--- src/rtl/bias_add_pkg.sv ---
// bias_add_pkg: shared fixed-point helpers, default-configuration widths and
// the skid entry shape used by the bias_add_stream slice.
package bias_add_pkg;

  // Default precisions, matching the bias_add_stream parameter defaults
  localparam int DEFAULT_DIN_W        = 16;
  localparam int DEFAULT_DIN_F        = 3;
  localparam int DEFAULT_BIAS_W       = 16;
  localparam int DEFAULT_BIAS_F       = 3;
  localparam int DEFAULT_DOUT_W       = 16;
  localparam int DEFAULT_PARALLELISM  = 1;

  // Arithmetic is carried in a wide signed container; every intermediate
  // (aligned operand, sum, shifted sum) must fit inside it
  localparam int CONTAINER_W = 64;
  typedef logic signed [CONTAINER_W-1:0] fixed_t;

  function automatic int maxInt(input int a, input int b);
    return (a > b) ? a : b;
  endfunction

  // Common fractional position both operands are aligned to
  function automatic int alignFracBits(input int aFrac, input int bFrac);
    return maxInt(aFrac, bFrac);
  endfunction

  // Sum width: widest integer part plus one guard bit, plus the common fraction
  function automatic int sumWidth(input int aW, input int aFrac,
                                  input int bW, input int bFrac);
    return maxInt(aW - aFrac, bW - bFrac) + 1 + alignFracBits(aFrac, bFrac);
  endfunction

  localparam int DEFAULT_ALIGN_F = alignFracBits(DEFAULT_DIN_F, DEFAULT_BIAS_F);
  localparam int DEFAULT_SUM_W   = sumWidth(DEFAULT_DIN_W, DEFAULT_DIN_F,
                                            DEFAULT_BIAS_W, DEFAULT_BIAS_F);

  // Move a value between fractional positions: left shifts zero-fill,
  // right shifts are arithmetic so they truncate toward minus infinity
  function automatic fixed_t shiftFrac(input fixed_t value, input int fromFrac,
                                       input int toFrac);
    if (toFrac >= fromFrac) begin
      return value <<< (toFrac - fromFrac);
    end
    return value >>> (fromFrac - toFrac);
  endfunction

  // Clamp to the signed range of 'width' bits when saturating; otherwise pass
  // the value through and let the caller keep the low bits (two's-complement wrap)
  function automatic fixed_t reduceWidth(input fixed_t value, input int width,
                                         input bit saturate);
    fixed_t hi;
    fixed_t lo;
    hi = (fixed_t'(1) <<< (width - 1)) - fixed_t'(1);
    lo = -hi - fixed_t'(1);
    if (saturate) begin
      if (value > hi) begin
        return hi;
      end
      if (value < lo) begin
        return lo;
      end
    end
    return value;
  endfunction

  // Skid entry for the default configuration: packed result lanes plus row-last flag
  typedef struct packed {
    logic [DEFAULT_PARALLELISM*DEFAULT_DOUT_W-1:0] data;
    logic                                          last;
  } skid_entry_t;

endpackage

--- src/rtl/bias_add_skid.sv ---
// bias_add_skid: two-entry (main + skid) register slice. The input ready is
// registered (it only depends on skid occupancy), so upstream sees no
// combinational path from the downstream ready.
module bias_add_skid #(
  parameter int WIDTH = 17
) (
  input  logic             clk,
  input  logic             rst,
  input  logic [WIDTH-1:0] i_data,
  input  logic             i_valid,
  output logic             o_ready,
  output logic [WIDTH-1:0] o_data,
  output logic             o_valid,
  input  logic             i_ready
);

  logic             r_mainValid;
  logic [WIDTH-1:0] r_mainData;
  logic             r_skidValid;
  logic [WIDTH-1:0] r_skidData;
  logic             w_push;

  assign o_ready = ~r_skidValid;
  assign w_push  = i_valid & ~r_skidValid;
  assign o_valid = r_mainValid;
  assign o_data  = r_mainData;

  // Main refills from skid first (ordering), else from the input; a push
  // arriving while main is stalled parks in skid
  always_ff @(posedge clk) begin
    if (rst) begin
      r_mainValid <= 1'b0;
      r_mainData  <= '0;
      r_skidValid <= 1'b0;
      r_skidData  <= '0;
    end else if (!r_mainValid || i_ready) begin
      if (r_skidValid) begin
        r_mainValid <= 1'b1;
        r_mainData  <= r_skidData;
        r_skidValid <= 1'b0;
      end else if (w_push) begin
        r_mainValid <= 1'b1;
        r_mainData  <= i_data;
      end else begin
        r_mainValid <= 1'b0;
      end
    end else if (w_push) begin
      r_skidValid <= 1'b1;
      r_skidData  <= i_data;
    end
  end

endmodule

--- src/rtl/bias_add_stream.sv ---
// bias_add_stream: joins the matmul result stream with the bias stream,
// aligns both to a common fixed-point format, adds, casts to the output
// precision and registers the result behind a skid buffer with a row-last tag.
// Optional feature macro: BIAS_ADD_SATURATE_EN (clamp instead of wrap on cast).
module bias_add_stream
  import bias_add_pkg::*;
#(
  parameter int DATA_IN_PRECISION_0  = 16,
  parameter int DATA_IN_PRECISION_1  = 3,
  parameter int BIAS_PRECISION_0     = 16,
  parameter int BIAS_PRECISION_1     = 3,
  parameter int DATA_OUT_PRECISION_0 = 16,
  parameter int DATA_OUT_PRECISION_1 = 3,
  parameter int TENSOR_SIZE_DIM_0    = 32,
  parameter int PARALLELISM          = 1,
  parameter int DEPTH                = TENSOR_SIZE_DIM_0 / PARALLELISM
) (
  input  logic                            clk,
  input  logic                            rst,
  input  logic [DATA_IN_PRECISION_0-1:0]  data_in [PARALLELISM],
  input  logic                            data_in_valid,
  output logic                            data_in_ready,
  input  logic [BIAS_PRECISION_0-1:0]     bias [PARALLELISM],
  input  logic                            bias_valid,
  output logic                            bias_ready,
  output logic [DATA_OUT_PRECISION_0-1:0] data_out [PARALLELISM],
  output logic                            data_out_valid,
  input  logic                            data_out_ready,
  output logic                            data_out_last
);

  localparam int ALIGN_F = alignFracBits(DATA_IN_PRECISION_1, BIAS_PRECISION_1);
  localparam int SUM_W   = sumWidth(DATA_IN_PRECISION_0, DATA_IN_PRECISION_1,
                                    BIAS_PRECISION_0, BIAS_PRECISION_1);
  localparam int COL_W   = $clog2(DEPTH) + 1;
  localparam int OUT_W   = DATA_OUT_PRECISION_0;

`ifdef BIAS_ADD_SATURATE_EN
  localparam bit SATURATE = 1'b1;
`else
  localparam bit SATURATE = 1'b0;
`endif

  typedef struct packed {
    logic [PARALLELISM*OUT_W-1:0] data;
    logic                         last;
  } entry_t;

  localparam int ENTRY_W = $bits(entry_t);

  logic                    w_skidReady;
  logic                    w_acc;
  logic                    w_fire;
  logic                    w_lastCol;
  logic [COL_W-1:0]        r_col;
  logic signed [SUM_W-1:0] w_sum [PARALLELISM];
  entry_t                  w_entryIn;
  entry_t                  w_entryOut;

  // Reset forces both readies low even if a skid entry was pending
  assign w_acc         = w_skidReady & ~rst;
  assign data_in_ready = bias_valid & w_acc;
  assign bias_ready    = data_in_valid & w_acc;
  assign w_fire        = data_in_valid & bias_valid & w_acc;
  assign w_lastCol     = (r_col == COL_W'(DEPTH - 1));

  // Align both operands to ALIGN_F fractional bits and add; SUM_W bits cannot overflow
  always_comb begin
    for (int i = 0; i < PARALLELISM; i++) begin
      w_sum[i] = SUM_W'(
        shiftFrac(fixed_t'(signed'(data_in[i])), DATA_IN_PRECISION_1, ALIGN_F) +
        shiftFrac(fixed_t'(signed'(bias[i])),    BIAS_PRECISION_1,    ALIGN_F));
    end
  end

  // Cast each lane to the output precision and pack it with the row-last flag
  always_comb begin
    w_entryIn = '0;
    for (int i = 0; i < PARALLELISM; i++) begin
      w_entryIn.data[i*OUT_W +: OUT_W] = OUT_W'(reduceWidth(
        shiftFrac(fixed_t'(w_sum[i]), ALIGN_F, DATA_OUT_PRECISION_1),
        OUT_W, SATURATE));
    end
    w_entryIn.last = w_lastCol;
  end

  // Column within the current row; advances only on a joined beat
  always_ff @(posedge clk) begin
    if (rst) begin
      r_col <= '0;
    end else if (w_fire) begin
      r_col <= w_lastCol ? '0 : r_col + COL_W'(1);
    end
  end

  bias_add_skid #(
    .WIDTH (ENTRY_W)
  ) u_skid (
    .clk     (clk),
    .rst     (rst),
    .i_data  (w_entryIn),
    .i_valid (data_in_valid & bias_valid),
    .o_ready (w_skidReady),
    .o_data  (w_entryOut),
    .o_valid (data_out_valid),
    .i_ready (data_out_ready)
  );

  // Unpack the registered entry onto the output lanes
  always_comb begin
    for (int i = 0; i < PARALLELISM; i++) begin
      data_out[i] = w_entryOut.data[i*OUT_W +: OUT_W];
    end
  end

  assign data_out_last = w_entryOut.last;

endmodule

--- config.mk ---
export PLATFORM = ihp-sg13g2
export DESIGN_NAME = bias_add_stream
export DESIGN_NICKNAME = d
export VERILOG_FILES = /design/src/rtl/bias_add_pkg.sv /design/src/rtl/bias_add_skid.sv /design/src/rtl/bias_add_stream.sv
export SDC_FILE = /design/constraint.sdc
export NUM_CORES = 1
export LEC_CHECK = 0
export ABC_AREA = 1
export ABC_CLOCK_PERIOD_IN_PS = 1800
export BUFFER_PORTS_ARGS = -buffer_cell sg13g2_buf_4
export CAP_MARGIN = 0
export CORE_UTILIZATION = 40
export CTS_CLUSTER_DIAMETER = 120
export DETAILED_ROUTE_END_ITERATION = 7
export GPL_ROUTABILITY_DRIVEN = 0
export SLEW_MARGIN = 20
export SYNTH_ARGS = -nofsm -noshare
export SYNTH_HDL_FRONTEND = slang
export SYNTH_SLANG_ARGS = --single-unit
--- constraint.sdc ---
create_clock -name clk -period 1.8 [get_ports clk]
set_input_delay 0.09 -clock clk [delete_from_list [all_inputs] [get_ports clk]]
set_output_delay 0.09 -clock clk [all_outputs]
set_load 0.03 [all_outputs]
; Word-level counts from Yosys, hierarchy flattened
; Index checks and enable logic that the tools add are counted.
[totals]
register_bits = 42
latch_bits = 0
ram_bits = 0
rom_bits = 0
in_bits = 37
output_inout_bits = 20
elab_cells = 28
memories = 0
[classes]
add_sub_neg = 2
mul = 0
div_mod_pow = 0
n_lt_le_gt_ge = 0
eq_ne = 1
shift = 0
mux = 5
bitwise = 9
n_reduce_logical = 6
[ops]
columns = operator, n
row1 = 17-bit two-way mux, 2
row2 = 16-bit adder, 1
row3 = "6-bit by 1-bit adder with 6-bit output, second input constant", 1
row4 = 1-bit bitwise AND, 6
row5 = "6-bit by 5-bit == test with 1-bit output, second input constant", 1
row6 = 6-bit two-way mux, 1
row7 = 2-bit AND reduction, 2
row8 = 1-bit inverter, 3
row9 = 1-bit two-way mux, 2
row10 = 2-bit nonzero test, 1
row11 = 2-bit OR reduction, 1
row12 = 1-bit zero test, 1
row13 = 1-bit logical OR, 1

; Logic depth before layout (Yosys ltp)
[logic_depth]
ltp_word = 4
ltp_mapped = 25
mapped_depth_nobuf = 25

; Cells and area by module
; A second synthesis with hierarchy kept.
[hier_totals]
hier_cells = 456
area_unflattened_um2 = 5417.8
[modules_own_cells]
columns = mod, n_inst, cells_per_inst, area_per_inst_um2, seq_area_each_um2
row1 = bias_add_skid, 1, 304, 3799.4, 1763.6
row2 = bias_add_stream, 1, 152, 1618.4, 293.9

; Worst setup path after synthesis
; OpenSTA, ideal clock, no wires.
[synth_timing]
path_kind = in2reg
start = input port bias[0] (netlist bit)
end = register u_skid.r_mainData[15], in the netlist u_skid.o_data[15]
setup_ns = 0.127
t_arrival_ns = 1.323
required_time_ns = 1.673
slack_ns = 0.350
path_stages = 23
path_buffers = 0
path_cell_list = nand2_2 -> o21ai_1 -> nand2_1 -> nand2_2 -> nand2_2 -> nand2_2 -> nand2_2 -> nand2_2 -> nand2_2 -> nand2_2 -> nand2_2 -> nand2b_2 -> nand3_1 -> nand2b_2 -> nand3_1 -> nand2_2 -> nand2_2 -> nand2b_2 -> nand2_1 -> nand2_2 -> nand3_1 -> nand2b_2 -> a21oi_2
[synth_via]
elab_chain_len = 3
[synth_rtl]
columns = element, line
row1 = start: declaration, bias_add_stream.sv:23  ; input logic [BIAS_PRECISION_0-1:0] bias [PARALLELISM],
row2 = 16-bit adder, bias_add_stream.sv:71  ; shiftFrac(fixed_t'(signed'(data_in[i])), DATA_IN_PRECISION_1, ALIGN_F) +
row3 = 17-bit two-way mux, bias_add_skid.sv:41  ; end else if (w_push) begin
row4 = 17-bit two-way mux, bias_add_skid.sv:37  ; if (r_skidValid) begin
row5 = end signal: assignment, bias_add_skid.sv:39  ; r_mainData <= r_skidData;
row6 = end signal: assignment, bias_add_skid.sv:43  ; r_mainData <= i_data;
row7 = end: declaration, bias_add_skid.sv:18  ; logic [WIDTH-1:0] r_mainData;
; No other way between the ends. The select of a mux whose other input is x is not followed.
; A chain may end at the register's enable or synchronous reset.

; Worst setup path after layout
[layout_timing]
start = input port bias[0] (netlist bit)
end = register u_skid.r_mainData[16], in the netlist u_skid.o_data[16]
; Same word-level chain as after synthesis.

==> out/results.tsv <==
stage	metric	value	unit
synthesis	synth top area cells	dfrbpq_1, a21oi_1, nand2_1	
worst_setup_path	reg2reg path depth	6	
floorplanning	die height	142	um
sta	max-fanout violation count	0	
sta	RSZ-0062 raised after global routing	no	
sta	period utilization	0.804	
detailed_routing	drt first pass iters	4	
worst_setup_path	r2r setup slk	0.41	ns
worst_setup_path	critical path's slowest cell	o21ai_1	
power_and_ir_drop	Leakage	333	nW
final_layout	Fillers	663	
worst_setup_path	Worst R2R End	u_skid.r_skidData[11]	
min_path	Hold Crit Depth	2	
global_route	Congestion Overflow GR	0	
final_layout	post-route cell area	5870	um2
cts	Root Buffer	buf_4	
global_route	Tot GR Track Use	0.0612	
power_and_ir_drop	clock share of power	0.201	
floorplanning	tap cells	0	
global_route	first-pass GRT wire length	14000	um
worst_setup_path	WS Path Type	in -> reg	
floorplanning	DIE AREA	20100	um2
worst_setup_path	crit path capture type	register	
cts	cts repair resizes	0	
final_layout	share of layout cells above drive strength 1	0.214	
power_and_ir_drop	Comb pwr share	0.159	
final_layout	Layout area overhead	28.8	%
final_layout	multi-input logic area	2200	um2
detailed_routing	antenna viol nets, final	0	
sta	Fin Setup TNS	0	ns
sta	Max Slew Vio Count	0	
cts	CTS tree	built	
outcome	status	finished clean	
sta	Tmin final	1.45	ns
global_route	vias in the first global route	2445	
sta	Slew headroom	0.780	
power_and_ir_drop	cell area power density	350	nW/um2
sta	Max Freq	691	MHz
synthesis	sequential fraction of the synthesis area	0.452	
sta	Final Skew	0.00604	ns
placement	Post-DP Area	5700	um2
detailed_routing	Starting DRT DRC Count	78	
cts	Clock Latency Late Sink	0.23	ns
min_path	Worst Hold Path EP	r_col[3]	
floorplanning	core area	10800	um2
synthesis	Yosys top cell by area	dfrbpq_1	
detailed_routing	Post-route DRC	0	
worst_setup_path	WP data required	1.91	ns
sta	Setup violations, final	0	
power_and_ir_drop	NetSw	413	uW
placement	dpl hpwl	6930	um
synthesis	Cell Area, Synth	4560	um2
detailed_routing	via/cell ratio	5.18	
worst_setup_path	worst-path maximum fanout	2	
min_path	hold_sp	rst	
worst_setup_path	Worst setup SP type	primary input	
cts	Clock transition at path regs	0.05	ns
detailed_routing	vias	2277	
synthesis	Unique masters post-synth	26	
synthesis	synthesized area per cell	14.1	um2
floorplanning	Die Wd	142	um
floorplanning	row count	27	
detailed_routing	post-detailed-routing wire length	8510	um
cts	H-tree levels	3	
synthesis	Yosys reg bits	42	
worst_setup_path	R2R Path Start	u_skid.o_valid	
worst_setup_path	Crit path top cell by count	nand2_2	
detailed_routing	Routed WL per cell	19.3	um
final_layout	n_diodes	0	
sta	worst slew pin tran	0.552	ns
cts	# Post-CTS Setup Buffers	0	
cts	clock sink count	42	
final_layout	Reg area	2060	um2
worst_setup_path	CP max stage delay	0.15	ns
sta	final hold violations	0	
min_path	worst hold path type	in -> reg	
final_layout	most frequent cells in the layout	buf_4, nand2_1, a21oi_1, dfrbpq_1, tiehi	
final_layout	nets@finish	473	
synthesis	cells after synthesis	322	
synthesis	yosys warns	1	
power_and_ir_drop	Internal Power	1.64	mW
cts	clk buf depth	2	
global_route	largest net degree at the start of global routing	9	
cts	Num CTS Buffers	9	
floorplanning	Initial Util	0.421	
placement	IO Port Bufs	56	
worst_setup_path	CP Data Arrival Time	1.55	ns
power_and_ir_drop	Seq pwr share	0.640	
power_and_ir_drop	maximum VDD drop	3.91	mV
cts	CTS Hold Buffers Added	0	
final_layout	most common cell after layout, fill and taps aside	buf_4	
floorplanning	I/O pins	57	
job	maxcap violations	0	
power_and_ir_drop	sw frac	0.201	
power_and_ir_drop	Power Total	2.06	mW
global_route	initial antenna violation count	0	
synthesis	share of the synthesized area in the top cell type	0.452	
==> power groups by stage <==
stage,combinational [mW],clock (mW),sequential [mW]
3_3_place_gp,0.324,0,1.33
3_5_place_dp,0.328,0,1.33
6_report,0.327,0.413,1.31
5_1_grt,0.366,0.458,1.32
4_1_cts,0.330,0.422,1.32
2_1_floorplan,0.181,0,1.35
==> per-stage QoR <==
stage                     worst slack, ns  hold WS (ns)  instances   util
after floorplan                     0.350         0.223        363      -
after global placement              0.118         0.258        425  0.527
after detailed placement           0.0972         0.259        425  0.527
after CTS                           0.336        0.0143        440  0.542
after global routing                0.167       0.00327        440  0.542
final                               0.353        0.0174        440  0.542
==> registers in the layout (all words and copies together), names as in the netlist <==
name,count
r_col,6
u_skid.o_data,17
u_skid.o_valid,1
u_skid.r_skidData,17
u_skid.r_skidValid,1
==> critical path, delay by kind of cell <==
kind | cells | cell delay [ns]
AO/OA/AOI/OAI | 2 | 0.21
buffers and inverters | 1 | 0.07
AND/OR/NAND/NOR | 22 | 1.20
==> worst max-delay path by stage <==
stage | slack (ns) | to | depth (start not counted) | from
2_1_floorplan | 0.35 | u_skid.o_data[15] | 23 | bias[0]
3_3_place_gp | 0.12 | u_skid.o_data[16] | 25 | bias[0]
3_5_place_dp | 0.1 | u_skid.o_data[16] | 25 | bias[0]
4_1_cts | 0.34 | u_skid.o_data[16] | 25 | bias[0]
5_1_grt | 0.17 | u_skid.o_data[15] | 23 | bias[0]
6_report | 0.35 | u_skid.o_data[16] | 25 | bias[0]
==> logic make-up (layout without fill, tap and decap cells) <==
| group | after synthesis | count (layout) | share of synthesized area |
|---|---|---|---|
| other | 1 | 42 | 0.00159 |
| flip-flops | 42 | 42 | 0.452 |
| AO/OA/AOI/OAI | 94 | 94 | 0.197 |
| XOR/XNOR | 19 | 19 | 0.0605 |
| buffers and inverters | 48 | 125 | 0.0641 |
| AND/OR/NAND/NOR | 118 | 118 | 0.225 |
==> synth_stat cells <==
cell / count
nand2_1: 49
a21oi_1: 46
dfrbpq_1: 42
o21ai_1: 37
inv_1: 35
nand2_2: 20
nor2_1: 16
xor2_1: 14
buf_1: 12
a21o_1: 9
nor3_1: 7
nand3_1: 6
xnor2_1: 5
nand2b_2: 4
nor2b_1: 3
or2_1: 3
a21oi_2: 2
and2_1: 2
and3_1: 2
or2_2: 2
buf_4: 1
nand2b_1: 1
nand4_1: 1
nor2_2: 1
nor4_1: 1
tiehi: 1
==> final cells by class <==
type / count / area share
multi-input combinational: 231 / 0.375
clock inverter: 6 / 0.00557
inverter: 35 / 0.0325
clock buffer: 9 / 0.0223
tie: 42 / 0.0520
sequential: 42 / 0.351
timing repair buffer: 75 / 0.162
==> metal layers <==
layer	track usage	vias up	wire length, um
Metal5	0	-	0
Metal4	0	0	56
Metal3	0.107	17	4150
Metal2	0.142	994	4310
Metal1	-	1266	-
Power figures use the tool's default switching activity.
